--- src/rtl/bus_rr_arbiter.sv ---
// Round-robin arbiter moving one packet per grant from a source FIFO to one
// or all destination FIFOs through an IDLE/WAIT/XFER/GAP handshake.
module bus_rr_arbiter #(
  parameter int         num_ntrfs = 4,
  parameter int         pckg_sz   = 32,
  parameter logic [7:0] broadcast = {8{1'b1}}
) (
  input  logic                              clk,
  input  logic                              reset,
  input  logic [num_ntrfs-1:0]              pndng_i_in,
  input  logic [num_ntrfs-1:0][pckg_sz-1:0] data_out_i_in,
  input  logic [num_ntrfs-1:0]              dst_full,
  output logic [num_ntrfs-1:0]              popin,
  output logic [num_ntrfs-1:0]              push,
  output logic [pckg_sz-1:0]                bus_data,
  output logic [3:0]                        grant_id,
  output logic                              busy,
  output logic                              drop
);

  localparam int iw = (num_ntrfs > 1) ? $clog2(num_ntrfs) : 1;

  typedef enum logic [1:0] {IDLE, WAIT, XFER, GAP} state_t;

  state_t               state_reg, state_next;
  logic [3:0]           last_grant_reg;
  logic [3:0]           rr_pick;
  logic                 rr_found;
  logic [4:0]           rr_idx;
  logic [7:0]           dst_id;
  logic                 is_bcast;
  logic                 id_valid;
  logic                 blocked;
  logic [num_ntrfs-1:0] target;
  logic                 pop_en;
  logic                 push_en;
  logic                 drop_en;

  // Cyclic search from last_grant+1; iterating backwards lets the nearest hit win.
  always_comb begin
    rr_found = 1'b0;
    rr_pick  = '0;
    rr_idx   = '0;
    for (int k = num_ntrfs; k >= 1; k--) begin
      rr_idx = {1'b0, last_grant_reg} + 5'(k);
      if (rr_idx >= 5'(num_ntrfs)) begin
        rr_idx = rr_idx - 5'(num_ntrfs);
      end
      if (pndng_i_in[rr_idx[iw-1:0]]) begin
        rr_found = 1'b1;
        rr_pick  = 4'(rr_idx);
      end
    end
  end

  assign dst_id   = bus_data[pckg_sz-1 -: 8];
  assign is_bcast = (dst_id == broadcast);
  assign id_valid = is_bcast || (dst_id < 8'(num_ntrfs));
  assign blocked  = |(target & dst_full);

  // Strobes are masked by reset so an aborted transfer never pops or pushes.
  for (genvar gi = 0; gi < num_ntrfs; gi++) begin : g_term
    assign target[gi] = is_bcast ? (grant_id != 4'(gi)) : (dst_id == 8'(gi));
    assign popin[gi]  = pop_en && !reset && (grant_id == 4'(gi));
    assign push[gi]   = push_en && !reset && target[gi];
  end

  assign drop = drop_en && !reset;
  assign busy = (state_reg != IDLE);

  always_comb begin
    state_next = state_reg;
    pop_en     = 1'b0;
    push_en    = 1'b0;
    drop_en    = 1'b0;
    case (state_reg)
      IDLE: begin
        if (rr_found) begin
          state_next = WAIT;
        end
      end
      WAIT: begin
        if (!id_valid) begin
          drop_en    = 1'b1;
          pop_en     = 1'b1;
          state_next = GAP;
        end else if (!blocked) begin
          state_next = XFER;
        end
      end
      XFER: begin
        pop_en     = 1'b1;
        push_en    = 1'b1;
        state_next = GAP;
      end
      GAP: begin
        state_next = IDLE;
      end
      default: begin
        state_next = IDLE;
      end
    endcase
  end

  always_ff @(posedge clk) begin
    if (reset) begin
      state_reg      <= IDLE;
      bus_data       <= '0;
      grant_id       <= '0;
      last_grant_reg <= 4'(num_ntrfs - 1);
    end else begin
      state_reg <= state_next;
      if (state_reg == IDLE && rr_found) begin
        grant_id <= rr_pick;
        bus_data <= data_out_i_in[rr_pick[iw-1:0]];
      end
      if (state_reg == XFER) begin
        last_grant_reg <= grant_id;
      end
    end
  end

endmodule

--- config.mk ---
export PLATFORM = ihp-sg13g2
export DESIGN_NAME = bus_rr_arbiter
export DESIGN_NICKNAME = d
export VERILOG_FILES = /design/src/rtl/bus_rr_arbiter.sv
export SDC_FILE = /design/constraint.sdc
export NUM_CORES = 1
export LEC_CHECK = 0
export BUFFER_PORTS_ARGS = -buffer_cell sg13g2_buf_2
export CAP_MARGIN = 20
export CORE_UTILIZATION = 30
export CTS_CLUSTER_DIAMETER = 200
export DETAILED_ROUTE_END_ITERATION = 8
export MAX_ROUTING_LAYER = Metal4
export SLEW_MARGIN = 20
export SYNTH_ARGS = -nofsm -noshare
export SYNTH_HDL_FRONTEND = slang
export SYNTH_SLANG_ARGS = --single-unit
--- constraint.sdc ---
create_clock -name clk -period 1.7 [get_ports clk]
set_input_delay 0.17 -clock clk [delete_from_list [all_inputs] [get_ports clk]]
set_output_delay 0.17 -clock clk [all_outputs]
set_load 0.05 [all_outputs]
### Word-level counts from Yosys, hierarchy flattened

Cells that the tools add are included.

* equality and inequality tests: 15
* mux-type cells: 34
* magnitude comparators: 10
* bitwise logic cells: 1
* reductions and logical operators: 21
* add/subtract/negate cells: 8

Operator list (number)
* $bmux W32 S2: 1
* $mux W32: 1
* $mux W4: 8
* $ge A5 B3 Y1 const B: 4
* $eq A8 B2 Y1 const B: 2
* $sub A4 B3 Y4 const B: 4
* $lt A2 B3 Y1 const B: 5
* $mux W1: 15
* $logic_and A1 B1 Y1: 12
* $add A4 B2 Y5 const B: 2
* $bmux W1 S2: 4
* $eq A4 B2 Y1 const B: 2
* $eq A8 B1 Y1 const B: 1
* $eq A8 B8 Y1 const B: 1
* $logic_not A8 Y1: 1
* $lt A8 B3 Y1 const B: 1
* $ne A4 B2 Y1 const B: 2
* $pmux W2 S4: 1
* $mux W2: 3
* $add A4 B1 Y5 const B: 1
* $add A4 B3 Y5 const B: 1
* $and A4 B4 Y4: 1
* $eq A2 B2 Y1 const B: 2
* $eq A4 B1 Y1 const B: 1
* 13 further kinds: 13

* register bits after elaboration: 42
* input bits: 138
* logic and storage cells: 93
* output and inout bits: 46

### Logic depth before layout (Yosys ltp)

Gate-level depths: netlist of the first run.

* depth after elaboration: 11
* mapped depth: 8

### Least setup slack after synthesis of the first run

OpenSTA, ideal clock, no wires.

* path type: reg-to-output
* from: register bus_data[28]
* to: output popin[0]
* setup slack: 0.094 ns
* buffers on the path: 0
* arrival: 1.436 ns
* data required time: 1.530 ns
* cell stages (with the launch flop): 7
* path through: dfrbpq_1 or4_1 nor3_1 nand2b_1 o21ai_1 nand3_1 nor3_1

* word-level cells in the longest chain between the ends: 6
* elaborated cells between the ends (all ways): 7
* those cells by class: order compare (1); eq/ne (1); mux (2); reduce/logical (3)

Ends and longest elaborated chain
* start, declared: line 15 `output logic [pckg_sz-1:0] bus_data,`
* start signal, assigned: line 115 `bus_data <= data_out_i_in[rr_pick[iw-1:0]];`
* $lt A8 B3 Y1 or $eq A8 B8 Y1 (tied branches): line 58, 57
* $logic_or A1 B1 Y1 (*): line 58 `assign id_valid = is_bcast || (dst_id < 8'(num_ntrfs));`
* $mux W1 (*): line 83 `if (!id_valid) begin`
* $pmux W1 S2 (*): line 76 `case (state_reg)`
* $logic_and A1 B1 Y1 (*) (2 in series): line 64 `assign popin[gi] = pop_en && !reset && (grant_id == 4'(gi));`
* end, declared: line 13 `output logic [num_ntrfs-1:0] popin,`

Every way passes the cells marked *; elsewhere a longest branch is shown, timed or not.

### Worst setup path in the final report of the first run

* from: register bus_data[24]
* to: output popin[1]

The elaborated chain is that of the path after synthesis.

==> results of run 1 <==
==> power by group through the flow <==
| stage | Sequential (mW) | Combinational [mW] | Clock, mW |
|---|---|---|---|
| floorplan | 1.92 | 0.596 | 0 |
| global placement | 1.67 | 1.27 | 0 |
| detailed placement | 1.68 | 1.29 | 0 |
| CTS | 1.66 | 1.29 | 0.474 |
| global route | 1.68 | 1.39 | 0.518 |
| finish | 1.66 | 1.29 | 0.449 |
==> worst max-delay path: cells and delay by family (launching register included) <==
family,cells,cell delay (ns)
buf+inv,2,0.26
compound gates,1,0.12
simple gates,5,0.51
flops,1,0.26
==> cell type report <==
| cell class | instances | area, sq um | share of cell area (%) |
|---|---|---|---|
| Multi-Input combinational cell | 270 | 3014 | 39.68 |
| Sequential cell | 42 | 2058 | 27.09 |
| Timing Repair Buffer | 216 | 2018 | 26.56 |
| Tie cell | 42 | 304.8 | 4.013 |
| Clock buffer | 9 | 130.6 | 1.720 |
| Inverter | 7 | 38.10 | 0.5017 |
| Clock inverter | 6 | 32.66 | 0.4300 |
==> layout by cell type (no fill, tap or decap), types with 11 or more instances in the layout <==
master / netlist / layout
buf_2: 9 / 185
mux2_1: 67 / 67
nor3_1: 12 / 11
dfrbpq_1: 42 / 42
a22oi_1: 29 / 29
inv_1: 7 / 13
nor2_1: 23 / 23
tiehi: 1 / 42
nand2_1: 73 / 73
a21oi_1: 14 / 14
buf_1: 7 / 24
o21ai_1: 14 / 14
==> what timing repair did <==
item                       CTS  global route
hold endpoints to repair     0             0
setup endpoints to repair    0            22
resized for setup            0             1
setup buffers                0             2
==> kinds of logic (layout without fill, tap and decap cells) <==
logic type | Yosys count | after routing | share of synthesized area [%]
AND/OR/NAND/NOR | 144 | 144 | 22.10
flip-flops | 42 | 42 | 38.91
other | 1 | 42 | 0.1372
multiplexers | 68 | 68 | 23.71
AO/OA/AOI/OAI | 58 | 58 | 11.03
buffers and inverters | 25 | 238 | 4.117
==> per-layer routing <==
layer   wire (um)  share of wire (%)  up-vias
Metal5          0                  0        -
Metal4        157                1.0        0
Metal2       8149                 52     1374
Metal1          -                  -     1692
Metal3       7396                 47       38
==> cells in the mapped netlist, drive strengths merged (3+ instances only) <==
cell	n
or2	3
o21ai	14
nand2	73
mux2	67
nor2	24
dfrbpq	42
buf	18
a22oi	29
nor2b	5
a21oi	14
nand3	8
nor3	13
nand2b	9
inv	7
nand4	3
==> stage by stage <==
stage                     total power, mW  instance area [sq um]  utilization, %  setup slack, ns  hold WS, ns
after global placement              2.941                   7394           43.43           0.1892       0.2687
after floorplan                     2.518                   5587               -          0.09361       0.2858
after global routing                3.589                   7595           44.61         0.009007       0.2014
final                               3.405                   7595           44.61           0.1417       0.2052
after detailed placement            2.968                   7394           43.43           0.1238       0.2724
after CTS                           3.428                   7557           44.38          0.05305       0.1933
==> worst min-delay path by stage <==
stage / start / end / slack, ns
floorplan: last_grant_reg[3]$_SDFFE_PP0P_ / last_grant_reg[3]$_SDFFE_PP0P_ / 0.29
global placement: bus_data[22]$_SDFFE_PP0P_ / bus_data[22]$_SDFFE_PP0P_ / 0.27
detailed placement: bus_data[5]$_SDFFE_PP0P_ / bus_data[5]$_SDFFE_PP0P_ / 0.27
global route: data_out_i_in[106] / bus_data[10]$_SDFFE_PP0P_ / 0.20
CTS: reset / last_grant_reg[0]$_SDFFE_PP1P_ / 0.19
finish: reset / last_grant_reg[1]$_SDFFE_PP1P_ / 0.21
==> key figures, run 1 <==
Run status
  • Status: finished clean

Worst setup path
  • Setup crit end: popin[1]
  • Worst r2r src: last_grant_reg[1]$_SDFFE_PP1P_
  • Max FO, Critical Path: 7
  • Crit path kind: reg2out
  • CP arrival: 1.39 ns
  • Crit-path slowest cell: dfrbpq_1
  • Startpoint types: flop
  • Reg2reg setup slack: 0.19 ns
  • CP Capture Type: output port
  • Critical Path Start: bus_data[24]$_SDFFE_PP0P_
  • Capturing point of the worst reg2reg path: bus_data[23]$_SDFFE_PP0P_
  • Crit-path cells: nand4_1 > or2_1 > nand2b_1 > o21ai_1 > nand3_1 > buf_1 > nor2_1 > buf_2
  • CP max stage delay: 0.26 ns
  • Worst Path Required: 1.53 ns
  • R2r worst-path depth: 8

Floorplan
  • Io pins: 184
  • Die area: 0.02815 sq mm
  • Die Y: 167.8 um
  • Die width: 167.8 um
  • Placeable Area: 0.01703 sq mm
  • Initial Util: 31.06%
  • Num tapcells: 0
  • Row Count: 34

Global routing
  • Largest net degree at the start of global routing: 9
  • Vias in the first global route: 3540
  • Initial antenna violation count: 0
  • Metal2 usage: 17.67%
  • Tot GR Track Use: 10.47%
  • First-pass GRT wire length: 23790 um
  • Grt ovf: 0
  • Grt peak-use layer: Metal2
  • GR Metal4 Demand/Resource: 0%
  • Metal3 Use GR: 12.97%

Placed design
  • Placed Cells: 575
  • Port Buffers: 183
  • Gp weighted congestion: 0.7635
  • Final HPWL from detailed placement: 13290 um

STA
  • Worst setup skew after layout: 0.005102 ns
  • Tmin final: 1.558 ns
  • Max-slew violation count: 0
  • Slew of the pin with the lowest slew margin: 0.2725 ns
  • Worst slew margin: 89.13%
  • Unrepaired setup endpoints after global routing: false
  • Final Hold Viols: 0
  • Final setup TNS: 0 ns
  • Max-fanout violation count: 0
  • Maximum clock rate: 641.7 MHz
  • Final period util: 91.67%
  • Final setup fails: 0

Synth
  • Cell Area, Synth: 0.005289 sq mm
  • Synthesis Warnings: 1
  • Synth top area share: 38.91%
  • Area leader, netlist: dfrbpq_1
  • Synth area leaders: dfrbpq_1 39%, mux2_1 23%, nand2_1 10%
  • Synth unique cells: 26
  • Syn Inst Count: 338
  • Post-synthesis sequential area ratio: 38.91%
  • Top FF cell, synth: dfrbpq_1
  • Synth Area per Inst: 15.65 sq um
  • Synthesis-stage register bit count: 42

Clocking
  • Latest clock arrival within the worst-skew pair: 0.23 ns
  • CTS buffer count: 9
  • Clock Path Buffers: 2
  • Sink Count: 42
  • CTS tree: done
  • Clock transition at path regs: 0.05 ns
  • Root buffer cell: buf_4
  • Hold_buf cts: 0
  • H-tree Lvls: 3

Finish
  • Layout Nets: 726
  • Cell Count, Final, Fillers Out: 592
  • Layout area overhead: 43.60%
  • ANT cells: 0
  • Share of layout cells above drive strength 1: 34.46%
  • Number of flip-flops under the largest register name: 32
  • FILL cells: 1087

Route
  • Vias per inst: 5.243
  • Initial drt markers: 132
  • Post-route ant nets: 0
  • Post-route DRC: 0
  • DR pass1 iterations: 4
  • Wire length per cell: 26.53 um
  • WL final: 15700 um
  • Routed vias: 3104

Worst hold path
  • Hold Path Depth: 3
  • Hold WC Path Type: in2reg

Flow run
  • Max cap viols: 0

Power and ir drop
  • Max rail drop VDD: 5.485 mV
  • P_int: 2.332 mW
  • Sw Share: 31.49%
  • Pwr per Cell Area: 448.3 mW/mm^2
  • Leak Pwr: 628.3 nW
  • NetSw: 1.072 mW
  • Combinational power share: 38.0%
  • Sequential power share: 48.8%
  • Clk pwr share: 13.2%
Power figures use the tool's default switching activity.
==> run 2, diff against run 1 <==
CORE_UTILIZATION = 47   (was 30)
CTS_CLUSTER_DIAMETER = 100   (was 200)
PLACE_DENSITY = 0.82   (was unset)
SKIP_CTS_REPAIR_TIMING = 1   (was unset)
==> run 2 against run 1 <==
  * Total power shrank 0.68%
  * Wire length decreased by 2.4%
  * Hold slack improved by 0.0012 ns
  * Highest routed layer unchanged
  * Die area is 29% lower
  * Cell count shrank 0.84%
  * Clock power is 2% lower
  * Sequential power about the same
  * Largest power group unchanged
  * Maximum frequency grew 0.99%
  * Critical path depth fell by 1
==> key figures, run 2 (synthesis gave the netlist of run 1 again) <==
Worst setup path
  • Startpoint types: flop
  • Worst Path Required: 1.53 ns (about the same)
  • Reg2reg setup slack: 0.24 ns (+0.05 ns)
  • Max FO, Critical Path: 7 (unchanged)
  • CP Capture Type: output port
  • Critical Path Start: bus_data[24]$_SDFFE_PP0P_
  • Setup crit end: popin[2]
  • Crit path kind: reg2out
  • Capturing point of the worst reg2reg path: bus_data[29]$_SDFFE_PP0P_
  • Worst r2r src: last_grant_reg[1]$_SDFFE_PP1P_
  • CP arrival: 1.37 ns (-0.02 ns)
  • R2r worst-path depth: 8 (unchanged)

Route
  • Metal4 WL: 459 um (+190%)
  • Wl on Metal2: 7642 um (-6.2%)
  • Post-route DRC: 0 (unchanged)
  • Routed vias: 3185 (+2.6%)
  • WL final: 15330 um (-2.4%)
  • Post-route ant nets: 0 (unchanged)
  • Metal3 WL post-DR: 7224 um (-2.3%)
  • Initial drt markers: 295 (+120%)
  • DR pass1 iterations: 4 (unchanged)
  • Wire length per cell: 26.11 um (-1.6%)
  • Vias per inst: 5.426 (+3.5%)

Flow run
  • Max cap viols: 0 (unchanged)

Power and ir drop
  • Max rail drop VDD: 4.886 mV (-11%)
  • Pwr per Cell Area: 448.3 mW/mm^2 (about the same)
  • Leak Pwr: 250.5 nW (-60%)

Clocking
  • CTS buffer count: 9 (unchanged)
  • CTS tree: done
  • Root buffer cell: buf_4
  • Clock transition at path regs: 0.05 ns (about the same)
  • Latest clock arrival within the worst-skew pair: 0.23 ns (about the same)
  • H-tree Lvls: 3 (unchanged)
  • Sink Count: 42 (unchanged)
  • Clock Path Buffers: 2 (unchanged)

Global routing
  • Largest net degree at the start of global routing: 9 (unchanged)
  • Initial antenna violation count: 0 (unchanged)
  • Grt ovf: 0 (unchanged)
  • Vias in the first global route: 3470 (-2.0%)
  • Tot GR Track Use: 14.50% (+4.0 points)
  • First-pass GRT wire length: 22910 um (-3.7%)

STA
  • Final period util: 90.77% (-0.89 points)
  • Final Hold Viols: 0 (unchanged)
  • Worst slew margin: 86.81% (-2.3 points)
  • Maximum clock rate: 648.0 MHz (+0.99%)
  • Max-slew violation count: 0 (unchanged)
  • Final setup TNS: 0 ns (unchanged)
  • Slew of the pin with the lowest slew margin: 0.3307 ns (+0.05826 ns)
  • Max-fanout violation count: 0 (unchanged)
  • Unrepaired setup endpoints after global routing: false
  • Worst setup skew after layout: 0.007117 ns (+0.002015 ns)
  • Final setup fails: 0 (unchanged)
  • Tmin final: 1.543 ns (-0.01521 ns)

Placed design
  • Gp weighted congestion: 0.7697 (+0.81%)
  • Final HPWL from detailed placement: 13170 um (-0.87%)
  • Placed Cells: 572 (-0.52%)
  • Placed Area: 0.007372 sq mm (-0.29%)
  • Port Buffers: 183 (unchanged)

Floorplan
  • Die Y: 141.1 um (-16%)
  • Placeable Area: 0.01078 sq mm (-37%)
  • Die area: 0.01990 sq mm (-29%)
  • Num tapcells: 0 (unchanged)
  • Die width: 141.1 um (-16%)
  • Row Count: 27 (-21%)
  • Initial Util: 49.07% (+18 points)
  • Io pins: 184 (unchanged)

Run status
  • Status: finished clean

Worst hold path
  • Hold WC Path Type: in2reg

Finish
  • Most frequent cells in the layout: 185 x buf_2, 73 x nand2_1, 67 x mux2_1
  • Number of flip-flops under the largest register name: 32 (unchanged)
  • Final Instance Area: 0.007542 sq mm (-0.69%)
  • Layout area overhead: 42.61%
  • Cell Count, Final, Fillers Out: 587 (-0.84%)
  • Most common cell after layout, fill and taps aside: buf_2
  • Layout Nets: 721 (-0.69%)
  • Share of layout cells above drive strength 1: 34.58% (+0.12 points)
  • ANT cells: 0 (unchanged)
==> run 2: cell count changes in the layout (fill, tap and decap cells not counted), sizes merged <==
cell	previous run	this run
buf	225	220
==> run 2: worst min-delay path by stage <==
stage                     slack, ns  cells past startpoint                             end                            from
after floorplan                0.29                      2  last_grant_reg[3]$_SDFFE_PP0P_  last_grant_reg[3]$_SDFFE_PP0P_
after global placement         0.27                      2        bus_data[8]$_SDFFE_PP0P_        bus_data[8]$_SDFFE_PP0P_
after detailed placement       0.27                      2        bus_data[2]$_SDFFE_PP0P_        bus_data[2]$_SDFFE_PP0P_
after CTS                      0.19                      3  last_grant_reg[0]$_SDFFE_PP1P_                           reset
after global routing           0.19                      3  last_grant_reg[0]$_SDFFE_PP1P_                           reset
final                          0.21                      3  last_grant_reg[0]$_SDFFE_PP1P_                           reset
==> run 2: report_power, final <==
group / internal [mW] / switching, mW
clock: 0.205 / 0.236
combinational: 0.546 / 0.732
sequential: 1.57 / 0.0921
total: 2.32 / 1.06
==> run 2: metal layers <==
layer   global-route usage [%]  share of wire, %  up-vias
Metal2                   25.24                50     1422
Metal1                       -                 -     1680
Metal3                   17.36                47       83
Metal4                       0               3.0        0
Metal5                       -                 0        -
==> run 2: layout make-up <==
cell class / instances / area, sq um
clock buffer: 9 / 130.6
clock inverter: 6 / 32.66
fill: 542 / 3235
inverter: 7 / 38.10
multi-input combinational: 270 / 3014
sequential: 42 / 2058
tie: 42 / 304.8
timing repair buffer: 211 / 1965
==> run 2: metrics by stage <==
stage,setup WS (ns),util (%),hold slack [ns],total power [mW]
final,0.1569,69.98,0.2064,3.381
after global routing,0.04077,69.98,0.1945,3.547
after CTS,0.1046,69.92,0.1901,3.393
after detailed placement,0.2314,68.40,0.2747,2.950
after global placement,0.2971,68.40,0.2685,2.912
after floorplan,0.09361,-,0.2858,2.518
==> run 2: critical path, stage by stage, from the launching register on <==
cell      delay (ns)
dfrbpq_1        0.26
nand4_1         0.08
or2_1           0.10
nand2b_1        0.10
o21ai_1         0.11
nand3_1         0.17
nor3_1          0.14
buf_2           0.18
